$ cat config.mk
export PLATFORM = asap7
export DESIGN_NAME = alu_sequencer
export DESIGN_NICKNAME = d
export VERILOG_FILES = /design/src/rtl/alu_sequencer.sv
export SDC_FILE = /design/constraint.sdc
export NUM_CORES = 1
export LEC_CHECK = 0
export BUFFER_PORTS_ARGS = -buffer_cell BUFx3_ASAP7_75t_R
export CAP_MARGIN = 25
export CORE_ASPECT_RATIO = 1.75
export CORE_UTILIZATION = 46
export CORNER = WC
export CTS_BUF_LIST = BUFx16f_ASAP7_75t_R
export DETAILED_ROUTE_END_ITERATION = 8
export GPL_ROUTABILITY_DRIVEN = 0
export GPL_TIMING_DRIVEN = 1
export PLACE_DENSITY = 0.8
export SYNTH_ARGS = -nofsm -noshare
export SYNTH_HDL_FRONTEND = slang
export SYNTH_SLANG_ARGS = --single-unit
$ cat constraint.sdc
# times in ps, capacitances in fF
create_clock -name clk -period 575 [get_ports clk]
set_clock_uncertainty 5 [all_clocks]
set_input_delay 115 -clock clk [delete_from_list [all_inputs] [get_ports clk]]
set_output_delay 115 -clock clk [all_outputs]
set_load 1 [all_outputs]
$ cat src/rtl/alu_sequencer.sv
// Sequences one command at a time through an external ALU: issue, wait WAIT_CYCLES, capture, respond.
// Latency: rsp_valid 2+WAIT_CYCLES cycles after accept (1 cycle for rejected ops); rsp held until rsp_ready, no overlap.
module alu_sequencer #(
    parameter int WIDTH       = 8,
    parameter int WAIT_CYCLES = 1
) (
    input  logic             clk,
    input  logic             rst,
    input  logic             on,
    input  logic             cmd_valid,
    output logic             cmd_ready,
    input  logic [2:0]       cmd_op,
    input  logic             cmd_chain,
    input  logic [WIDTH-1:0] cmd_a,
    input  logic [WIDTH-1:0] cmd_b,
    output logic [2:0]       alu_in_sel,
    output logic [WIDTH-1:0] alu_num1,
    output logic [WIDTH-1:0] alu_num2,
    output logic [6:0]       alu_out_sel,
    input  logic [WIDTH-1:0] alu_result,
    input  logic             alu_overflow,
    output logic             rsp_valid,
    input  logic             rsp_ready,
    output logic [WIDTH-1:0] rsp_data,
    output logic             rsp_error,
    output logic             busy
);
    typedef enum logic [1:0] {IDLE, ISSUE, WAIT, RESP} state_t;

    localparam logic [2:0] OP_MULT   = 3'd6;
    localparam logic [2:0] OP_RSVD   = 3'd7;
    localparam logic [3:0] WAIT_LAST = 4'(WAIT_CYCLES - 1);

    state_t           state_q, state_d;
    logic [2:0]       op_q, op_d;
    logic             chain_q, chain_d;
    logic [WIDTH-1:0] a_q, a_d;
    logic [WIDTH-1:0] b_q, b_d;
    logic [3:0]       cnt_q, cnt_d;
    logic [WIDTH-1:0] rsp_data_q, rsp_data_d;
    logic             rsp_error_q, rsp_error_d;
    logic             has_result_q, has_result_d;
    logic             cmd_fire;
    logic             reject;
    logic             capture_err;
    logic [6:0]       op_onehot;

    always_comb begin
        op_onehot = 7'b0000000;
        if (op_q != OP_RSVD) begin
            op_onehot = 7'b1000000 >> op_q;
        end
    end

    always_comb begin
        state_d      = state_q;
        op_d         = op_q;
        chain_d      = chain_q;
        a_d          = a_q;
        b_d          = b_q;
        cnt_d        = cnt_q;
        rsp_data_d   = rsp_data_q;
        rsp_error_d  = rsp_error_q;
        has_result_d = has_result_q;
        cmd_ready    = (state_q == IDLE) & on & ~rst;
        cmd_fire     = cmd_valid & cmd_ready;
        // Chaining needs a persisted ALU value that came from an error-free result.
        reject       = (cmd_op == OP_RSVD) | (cmd_chain & ~has_result_q);
        capture_err  = alu_overflow & (op_q == OP_MULT);

        case (state_q)
            IDLE: begin
                if (cmd_fire) begin
                    op_d    = cmd_op;
                    chain_d = cmd_chain;
                    a_d     = cmd_a;
                    b_d     = cmd_b;
                    if (reject) begin
                        state_d      = RESP;
                        rsp_data_d   = '0;
                        rsp_error_d  = 1'b1;
                        has_result_d = 1'b0;
                    end else begin
                        state_d = ISSUE;
                    end
                end
            end
            ISSUE: begin
                state_d = WAIT;
                cnt_d   = WAIT_LAST;
            end
            WAIT: begin
                if (cnt_q == 4'd0) begin
                    state_d      = RESP;
                    rsp_data_d   = alu_result;
                    rsp_error_d  = capture_err;
                    has_result_d = ~capture_err;
                end else begin
                    cnt_d = cnt_q - 4'd1;
                end
            end
            RESP: begin
                if (rsp_ready) begin
                    state_d = IDLE;
                end
            end
            default: state_d = IDLE;
        endcase
    end

    always_comb begin
        alu_in_sel  = 3'b000;
        alu_num1    = '0;
        alu_num2    = '0;
        alu_out_sel = 7'b0000000;
        if (state_q == ISSUE || state_q == WAIT) begin
            alu_num1    = a_q;
            alu_num2    = b_q;
            alu_out_sel = op_onehot;
        end
        if (state_q == ISSUE) begin
            alu_in_sel = chain_q ? 3'b100 : 3'b010;
        end
        if (rst) begin
            alu_in_sel = 3'b001;
        end
    end

    assign rsp_valid = (state_q == RESP);
    assign rsp_data  = rsp_data_q;
    assign rsp_error = rsp_error_q;
    assign busy      = (state_q != IDLE);

    always_ff @(posedge clk) begin
        if (rst) begin
            state_q      <= IDLE;
            op_q         <= 3'd0;
            chain_q      <= 1'b0;
            a_q          <= '0;
            b_q          <= '0;
            cnt_q        <= 4'd0;
            rsp_data_q   <= '0;
            rsp_error_q  <= 1'b0;
            has_result_q <= 1'b0;
        end else begin
            state_q      <= state_d;
            op_q         <= op_d;
            chain_q      <= chain_d;
            a_q          <= a_d;
            b_q          <= b_d;
            cnt_q        <= cnt_d;
            rsp_data_q   <= rsp_data_d;
            rsp_error_q  <= rsp_error_d;
            has_result_q <= has_result_d;
        end
    end
endmodule

==> reports/qor.yml, run 1 <==
worst_setup_path:
  crit_arrival_ps: 388
  critPathLaunchType: "register"
  cp-startpoint: "state_q[1]$_SDFFE_PP0P_"
  worstPathRequired_ps: 455
  path_cells: "XNOR2x2 -> OR4x1 -> INVx1 -> BUFx3"
  crit_fanout: 17
  critPathSlowestCell: "XNOR2x2"
  endpoint_kind: "primary output"
  r2r-start: "state_q[1]$_SDFFE_PP0P_"
  worstSetupPathType: "reg -> out"
  cpPeakStageDelay_ps: 116
power:
  p_total_uw: 184.2
  powerDensity_nw_per_um2: 4874
  vdd_drop_max_mv: 2.085
  p_leak_uw: 0.5495
synth:
  yosysWarnings: 1
  synth_ff_type: "DFFHQNx1"
  ys_seq_area_frac: 0.3437
  synth_compound_area_frac: 0.2105
  synth-simple-area-share: 0.2926
  syn_nets: 274
  async_reset_ff_frac: 0
  synth_fa_ha_area_frac: 0
  synth-seq-cells: 36
  synth_cells: 240
  yosysUniqueCellTypes: 29
  synth_comb_area_leader: "simple AND/OR/NAND/NOR gates"
  avgSynthCellArea_um2: 0.1273
  synth_xor_area_frac: 0.01050
  syn_area_um2: 30.55
run:
  drv_cap: 0
drt:
  routedWlPerCell_um: 1.563
  via_per_inst: 5.882
  ant_nets: 0
  wl_um: 569
  drcViolationCount: 0
  drt_pass1_iterations: 3
  drt_first_iter_violations: 37
  dr_total_vias: 2141
clock_network:
  root_buffer: "BUFx16f"
  clock_path_buffers: 2
  hold_buffers: 0
  cts_tree: "done"
  clkTransAtPathRegs_ps: 15
  cts.repair.resized: 0
  clk_latency_ps: 55
  numCtsBuffers: 5
  htreeDepth: 2
  cts_setup_buffers: 0
  cts.sinks: 36
die:
  fp.dieW_um: 8.159
  start_util: 0.4754
  dieArea_um2: 104.3
  die_y_um: 12.78
  io_pins: 72
  rows: 39
  core_area_um2: 64.25
sta:
  fin_ws_ps: 67.12
  drv_slew: 0
  rsz0062_at_grt: "no"
  fin_tns_setup_ps: 0
  worstMarginPinSlew_ps: 170.3
  period_share: 0.8833
  fin_crit_ps: 507.9
  fmax_mhz: 1969
  hold_violations: 0
  setup_violations: 0
  relSlewSlack: 0.4677
place:
  place.port_buffers: 71
  placed_area_um2: 35.97
  dp_cells: 356
  place_ws_ps: 116.7
  dp_hpwl_um: 439.6
final_layout:
  antennaDiodeCount: 0
  fill_cells: 355
  seq_area_um2: 10.50
  fin_cells: 364
  final_layout_size_suffix_gt1_frac: 0.4895
  final_cell_area_um2: 37.79
  nets: 319
  multiInputGateArea_um2: 15.69
  area_delta_synth_final_pct: 23.72
global_route:
  grt_use_total: 0.06824
  grt_overflow_total: 0
  grt_max_degree: 41
  grt_pass1_wl_um: 921
  grt_pass1_vias: 2143
min_path:
  hold_class: "reg -> reg"
  hp-start: "has_result_q$_SDFFE_PP0P_"
status:
  run_status: "complete, no violations"
cells by family after synthesis:
family	count (synthesis)
simple gates	94
flops	36
compound gates	49
xor+xnor	2
buf+inv	59
synthesized netlist by cell type (2+ instances only):
library cell	number	area, um2
BUFx3	26	2.274
OA21x2	4	0.4082
AND4x1	5	0.5103
OR4x1	5	0.5103
BUFx6f	4	0.5832
AND3x1	10	0.8748
NOR3x2	2	0.5832
AO21x1	9	0.7873
INVx1	21	0.9185
DFFHQNx1	36	10.50
OR3x1	5	0.4374
OA31x2	9	1.968
OA211x2	22	2.566
BUFx2	7	0.5103
AND2x2	14	1.225
NOR2x1	27	2.362
NAND2x1	22	1.925
registers in the layout, indices dropped and copies added, names as in the netlist:
name          flops
rsp_error         1
b_q               8
op_q              3
has_result_q      1
cnt_q             4
chain_q           1
a_q               8
state_q           2
rsp_data          8
through the flow:
stage                     hold slack (ps)  utilization
final                               96.82       0.5882
after global routing                100.0       0.5882
after CTS                           97.65       0.5882
after detailed placement            95.96       0.5598
after global placement              96.11       0.5598
after floorplan                     91.85            -
critical path: cells and delay by family, from the launching register on:
kind | cells | cell delay [ps]
XOR/XNOR | 1 | 116
flip-flops | 1 | 103
AND/OR/NAND/NOR | 1 | 72
buffers and inverters | 2 | 41
layout by cell type, fill, tap and decap left out, types with 4 or more instances in the layout:
master    instances
AND2x2           14
AND3x1           10
AND4x1            5
AO21x1            9
BUFx16f           5
BUFx3            72
DFFHQNx1         36
INVx1            21
NAND2x1          22
NOR2x1           27
OA211x2          22
OA21x2            4
OA31x2            9
OR3x1             5
OR4x1             5
layer usage:
layer | global-route usage | wire length, um | vias up
M1 | - | - | 871
M2 | 0.1331 | 206 | 1124
M3 | 0.1376 | 276 | 111
M4 | 0.02535 | 47 | 35
M5 | 0.03960 | 39 | 0
M6 | 0 | 0 | 0
M7 | 0 | 0 | -
final timing paths:
check                                   end  slack [ps]  cells after the start
hold / removal    has_result_q$_SDFFE_PP0P_          97                      2
hold reg to reg   has_result_q$_SDFFE_PP0P_          97                      2
setup / recovery             alu_out_sel[3]          67                      4
setup reg to reg        a_q[1]$_SDFFE_PP0P_         116                      6
layout make-up:
class	count	share of cell area
Sequential cell	36	0.2778
Timing Repair Buffer	75	0.1725
Multi-Input combinational cell	145	0.4151
Clock buffer	5	0.04244
Inverter	22	0.02623
Tap cell	78	0.06019
Clock inverter	3	0.005787
power breakdown:
part	switching (uW)	internal, uW	total (uW)
Combinational	22.8	19.6	42.8
Sequential	3.02	64.7	67.8
Clock	25.2	48.4	73.6
Power figures use the tool's default switching activity.
==> run 2: changes to the inputs <==
ABC_AREA = 1   (was default)
CORE_ASPECT_RATIO = default   (was 1.75)
==> run 2 against run 1 <==
Via count rose by 1.6%. Worst setup slack got worse by 49 ps. Wire length fell by 2.3%. Die area fell by 4.3%. Worst hold slack got worse by 8.1 ps. Clock-buffer cell count did not move. Design area rose by 0.27%. Critical path depth rose by 2.
==> reports/qor.yml, run 2 <==
final_layout:
  area_delta_synth_final_pct: 29.05  # was 23.72%
  final_cell_mix: "72 x BUFx3, 44 x INVx1, 41 x OA21x2"  # was 72 x BUFx3, 36 x DFFHQNx1, 27 x NOR2x1
  seq_area_um2: 10.50  # unchanged
  final_layout_size_suffix_gt1_frac: 0.5288  # was 0.4895
  post-route-util: 0.6097  # was 0.5882
  multiInputGateArea_um2: 15.13  # was 15.69 um2
  mostFrequentLayoutCell: "BUFx3"  # unchanged
  fill_cells: 349  # was 355
  final_cell_area_um2: 37.89  # was 37.79 um2
  nets: 345  # was 319
  antennaDiodeCount: 0  # unchanged
synth:
  yosysTopAreaCell: "DFFHQNx1"  # unchanged
  synth_ff_type: "DFFHQNx1"  # unchanged
  synth_cells: 241  # was 240
  yosysWarnings: 1  # unchanged
  yosys-top-cells-count: "43 x INVx1, 41 x OA21x2, 36 x DFFHQNx1"  # was 36 x DFFHQNx1, 27 x NOR2x1, 26 x BUFx3
  synth_top_area_frac: 0.3575  # was 0.3437
  syn_area_um2: 29.36  # was 30.55 um2
  ys_seq_area_frac: 0.3575  # was 0.3437
  synth_most_common_cell: "INVx1"  # was DFFHQNx1
  syn_nets: 275  # was 274
  yosysUniqueCellTypes: 23  # was 29
  synth-seq-cells: 36  # unchanged
  async_reset_ff_frac: 0  # unchanged
  synthTopCellsByArea: "DFFHQNx1 36%, OA21x2 14%, AND2x2 8.0%, INVx1 6.4%, AND3x1 5.4%"  # was DFFHQNx1 34%, OA211x2 8.4%, NOR2x1 7.7%, BUFx3 7.4%, OA31x2 6.4%
  avgSynthCellArea_um2: 0.1218  # was 0.1273 um2
worst_setup_path:
  critPathLaunchType: "register"  # unchanged
  crit_fanout: 14  # was 17
  ff2ff_setup_slack_ps: 126  # was 116 ps
  worstPathRequired_ps: 455  # about the same
  endpoint_kind: "primary output"  # unchanged
  worstSetupPathType: "reg -> out"  # unchanged
  crit_arrival_ps: 437  # was 388 ps
die:
  rows: 29  # was 39
  die_y_um: 9.989  # was 12.78 um
  io_pins: 72  # unchanged
  start_util: 0.4724  # was 0.4754
  dieArea_um2: 99.78  # was 104.3 um2
  fp.dieW_um: 9.989  # was 8.159 um
  core_area_um2: 62.15  # was 64.25 um2
drt:
  wl_m2_um: 220  # was 206 um
  dr_wl_m3_um: 228  # was 276 um
  dr_total_vias: 2175  # was 2141
  routedWlPerCell_um: 1.503  # was 1.563 um
  wl_um: 556  # was 569 um
  via_per_inst: 5.878  # was 5.882
  wl_m4_um: 80  # was 47 um
  maxUsedRoutingLayer: "M5"  # unchanged
  drcViolationCount: 0  # unchanged
  ant_nets: 0  # unchanged
  drt_pass1_iterations: 2  # was 3
  drt_first_iter_violations: 43  # was 37
global_route:
  grt_pass1_vias: 2097  # was 2143
  grt_use_total: 0.07203  # was 0.06824
  grt_pass1_wl_um: 917  # was 921 um
  grt_overflow_total: 0  # unchanged
  grt_max_degree: 21  # was 41
power:
  p_leak_uw: 0.5713  # was 0.5495 uW
  vdd_drop_max_mv: 1.829  # was 2.085 mV
  p_total_uw: 215.1  # was 184.2 uW
  powerDensity_nw_per_um2: 5676  # was 4874 nW/um2
sta:
  worstMarginPinSlew_ps: 213.6  # was 170.3 ps
  fin_crit_ps: 556.6  # was 507.9 ps
  drv_slew: 0  # unchanged
  fin_tns_setup_ps: 0  # unchanged
  rsz0062_at_grt: "no"  # unchanged
  hold_violations: 0  # unchanged
  setup_violations: 0  # unchanged
  relSlewSlack: 0.3324  # was 0.4677
  period_share: 0.9680  # was 0.8833
  fmax_mhz: 1797  # was 1969 MHz
  timing.hold.ws_ps: 88.76  # was 96.82 ps
status:
  run_status: "complete, no violations"  # unchanged
clock_network:
  numCtsBuffers: 5  # unchanged
  cts_tree: "done"  # unchanged
  root_buffer: "BUFx16f"  # unchanged
  cts.sinks: 36  # unchanged
  clkTransAtPathRegs_ps: 14  # was 15 ps
  htreeDepth: 2  # unchanged
  clk_latency_ps: 55  # about the same
  clock_path_buffers: 2  # unchanged
min_path:
  hold_class: "in -> reg"  # was reg -> reg
place:
  dp_hpwl_um: 440.8  # was 439.6 um
  place.port_buffers: 71  # unchanged
  placed_area_um2: 36.00  # was 35.97 um2
run:
  drv_cap: 0  # unchanged
## run 2: area by class of cell
cell class / instances / area share
Multi-Input combinational cell: 144 / 0.3994
Clock buffer: 5 / 0.04232
Clock inverter: 3 / 0.003848
Sequential cell: 36 / 0.2770
Timing Repair Buffer: 77 / 0.1758
Inverter: 47 / 0.05695
Tap cell: 58 / 0.04463
## run 2: timing repair
| action | CTS | global route |
|---|---|---|
| hold buffers | 0 | 0 |
| gates resized for setup | 1 | 0 |
| setup endpoints to repair | 13 | 0 |
| setup buffers | 1 | 0 |
## run 2: worst paths after layout
path / depth (start not counted) / startpoint / endpoint
setup / recovery: 6 / state_q[1]$_SDFFE_PP0P_ / alu_num1[1]
hold / removal: 2 / rst / has_result_q$_SDFFE_PP0P_
setup reg to reg: 7 / state_q[1]$_SDFFE_PP0P_ / rsp_data[4]$_SDFFE_PP0P_
hold reg to reg: 3 / rsp_data[3]$_SDFFE_PP0P_ / rsp_data[3]$_SDFFE_PP0P_
## run 2: per-stage QoR
step	cells	setup WS, ps
floorplan	241	118.9
global placement	361	29.08
detailed placement	361	25.88
CTS	370	17.32
global route	370	1.634
finish	370	18.39
## run 2: metal layers
layer,global-route usage,vias to the layer above
M1,-,903
M2,0.1607,1118
M3,0.1251,125
M4,0.04150,29
M5,0.02828,0
M6,0,0
M7,0,-
## run 2: critical path, stage by stage, from the launching register on
cell and delay (ps):
DFFHQNx1 112, NOR2x1 46, INVx1 46, NAND2x2 58
BUFx2 57, AND2x2 36, BUFx3 24
## run 2: kinds of logic (layout without fill, tap and decap cells)
family	Yosys count	count (layout)	share of synthesized area
simple gates	75	75	0.2597
flops	36	36	0.3575
compound gates	69	69	0.2537
buf+inv	61	132	0.1291
## run 2: where the power goes
group | switching [uW] | leakage (uW) | internal (uW)
combinational | 37.3 | 0.440 | 31.9
clock | 23.3 | 0.0368 | 47.6
sequential | 4.18 | 0.0946 | 70.1
total | 64.8 | 0.571 | 150
==> run 3: changes to the inputs <==
CAP_MARGIN = 20   (was 25)
CORE_UTILIZATION = 39   (was 46)
PLACE_DENSITY = 0.71   (was 0.8)
==> run 3 against run 2 <==
Clock-buffer cell count unchanged. Sequential share of layout area fell by 0.15 points. Final cell count is 1.4% higher. Worst hold slack got worse by 2.1 ps. Sequential cell count unchanged. Largest power group unchanged.
==> reports/qor.yml, run 3 (synthesized netlist as in run 2, its figures left out) <==
status:
  run_status: "complete, no violations"  # unchanged
drt:
  dr_total_vias: 2151  # was 2175
  drcViolationCount: 0  # unchanged
  drt_pass1_iterations: 3  # was 2
  drt_first_iter_violations: 30  # was 43
  via_per_inst: 5.736  # was 5.878
  wl_um: 577  # was 556 um
  wl_m2_um: 225  # was 220 um
  dr_wl_m3_um: 258  # was 228 um
  wl_m4_um: 69  # was 80 um
  ant_nets: 0  # unchanged
  routedWlPerCell_um: 1.539  # was 1.503 um
global_route:
  grt_max_degree: 22  # was 21
  grt_pass1_wl_um: 957  # was 917 um
  gr-usage-m3: 0.1177  # was 0.1251
  grt_most_used_layer: "M2"  # unchanged
  grt_use_total: 0.06516  # was 0.07203
  grt_overflow_total: 0  # unchanged
  gr-usage-m2: 0.1459  # was 0.1607
  gr-usage-m4: 0.03534  # was 0.04150
  grt_pass1_vias: 2122  # was 2097
clock_network:
  clk_latency_ps: 55  # about the same
  cts_tree: "done"  # unchanged
  root_buffer: "BUFx16f"  # unchanged
  clkTransAtPathRegs_ps: 15  # was 14 ps
  numCtsBuffers: 5  # unchanged
  htreeDepth: 2  # unchanged
  cts.sinks: 36  # unchanged
  clock_path_buffers: 2  # unchanged
worst_setup_path:
  path_cells: "INVx2 -> NOR2x1 -> INVx1 -> NAND2x1 -> BUFx4f -> AND4x2 -> BUFx3"  # was NOR2x1 -> INVx1 -> NAND2x2 -> BUFx2 -> AND2x2 -> BUFx3
  crit_fanout: 17  # was 14
  path_buf_inv: 4  # was 3
  cpPeakStageDelay_ps: 95  # was 112 ps
  critPathSlowestCell: "DFFHQNx1"  # unchanged
  critPathLaunchType: "register"  # unchanged
  worstSetupPathType: "reg -> out"  # unchanged
  endpoint_kind: "primary output"  # unchanged
  crit_arrival_ps: 432  # was 437 ps
  worstPathRequired_ps: 455  # about the same
  cp_top_family: "buffers and inverters"  # was simple AND/OR/NAND/NOR gates
sta:
  rsz0062_at_grt: "no"  # unchanged
  fin_crit_ps: 552.3  # was 556.6 ps
  worstMarginPinSlew_ps: 212.8  # was 213.6 ps
  relSlewSlack: 0.3350  # was 0.3324
  fin_tns_setup_ps: 0  # unchanged
  fmax_mhz: 1810  # was 1797 MHz
  period_share: 0.9606  # was 0.9680
  setup_violations: 0  # unchanged
  fin_ws_ps: 22.66  # was 18.39 ps
  drv_slew: 0  # unchanged
  hold_violations: 0  # unchanged
final_layout:
  area_delta_synth_final_pct: 29.74  # was 29.05%
  nets: 346  # was 345
  antennaDiodeCount: 0  # unchanged
  final_layout_size_suffix_gt1_frac: 0.5335  # was 0.5288
  final_cell_area_um2: 38.10  # was 37.89 um2
  final_cell_mix: "72 x BUFx3, 42 x INVx1, 41 x OA21x2"  # was 72 x BUFx3, 44 x INVx1, 41 x OA21x2
  mostFrequentLayoutCell: "BUFx3"  # unchanged
die:
  start_util: 0.4060  # was 0.4724
  die_y_um: 10.68  # was 9.989 um
  io_pins: 72  # unchanged
  fp.dieW_um: 10.68  # was 9.989 um
  core_area_um2: 72.32  # was 62.15 um2
  rows: 31  # was 29
  dieArea_um2: 114.0  # was 99.78 um2
run:
  drv_cap: 0  # unchanged
power:
  p_leak_uw: 0.5732  # was 0.5713 uW
  p_total_uw: 216.8  # was 215.1 uW
  vdd_drop_max_mv: 1.671  # was 1.829 mV
  powerDensity_nw_per_um2: 5689  # was 5676 nW/um2
min_path:
  hold_class: "in -> reg"  # unchanged
place:
  place.port_buffers: 71  # unchanged
  dp_hpwl_um: 452.9  # was 440.8 um
  placed_area_um2: 36.14  # was 36.00 um2
  place_ws_ps: 62.47  # was 25.88 ps
==> run 3: changes by cell type in the layout (fill, tap and decap cells not counted), sizes merged <==
cell / before / now
BUF: 82 / 83
==> run 3: routing by layer <==
layer / up-vias / part of all wire
M7: - / 0
M4: 37 / 0.12
M3: 113 / 0.45
M6: 0 / 0
M2: 1096 / 0.39
M5: 0 / 0.042
M1: 905 / -
==> run 3: area by class of cell <==
type	instances	area, um2
Fill cell	402	34.22
Multi-Input combinational cell	144	15.08
Sequential cell	36	10.50
Timing Repair Buffer	78	6.780
Inverter	47	2.158
Tap cell	62	1.808
Clock buffer	5	1.604
Clock inverter	3	0.1750
==> run 3: worst paths after layout <==
path / slack (ps) / startpoint / endpoint / depth (start not counted)
hold / removal: 87 / rst / rsp_data[7]$_SDFFE_PP0P_ / 2
setup / recovery: 23 / state_q[0]$_SDFFE_PP0P_ / alu_out_sel[1] / 7
hold reg to reg: 90 / rsp_data[3]$_SDFFE_PP0P_ / rsp_data[3]$_SDFFE_PP0P_ / 3
setup reg to reg: 139 / state_q[1]$_SDFFE_PP0P_ / rsp_data[2]$_SDFFE_PP0P_ / 7
==> run 3: report_power, final <==
part           internal [uW]  switching [uW]
clock                   47.8            24.4
sequential              70.1            4.11
combinational           32.3            37.5
total                    150            66.0
==> run 3: repair_timing <==
item                                    CTS  global route
gates resized for setup                   0             1
setup buffers                             0             2
endpoints found under the setup margin    0             3
hold buffers                              0             0
==> run 3: through the flow <==
step	cells	hold WS, ps	util
3_3_place_gp	365	89.33	0.4998
4_1_cts	373	86.98	0.5244
2_1_floorplan	241	90.60	-
3_5_place_dp	365	90.07	0.4998
5_1_grt	375	86.40	0.5268
6_report	375	86.64	0.5268
==> run 3: worst register-to-register path, delay by kind of cell (launching register included) <==
| family | cells | stage delay (ps) |
|---|---|---|
| AND/OR/NAND/NOR | 3 | 134 |
| flip-flops | 1 | 104 |
| AO/OA/AOI/OAI | 2 | 100 |
| buffers and inverters | 2 | 73 |
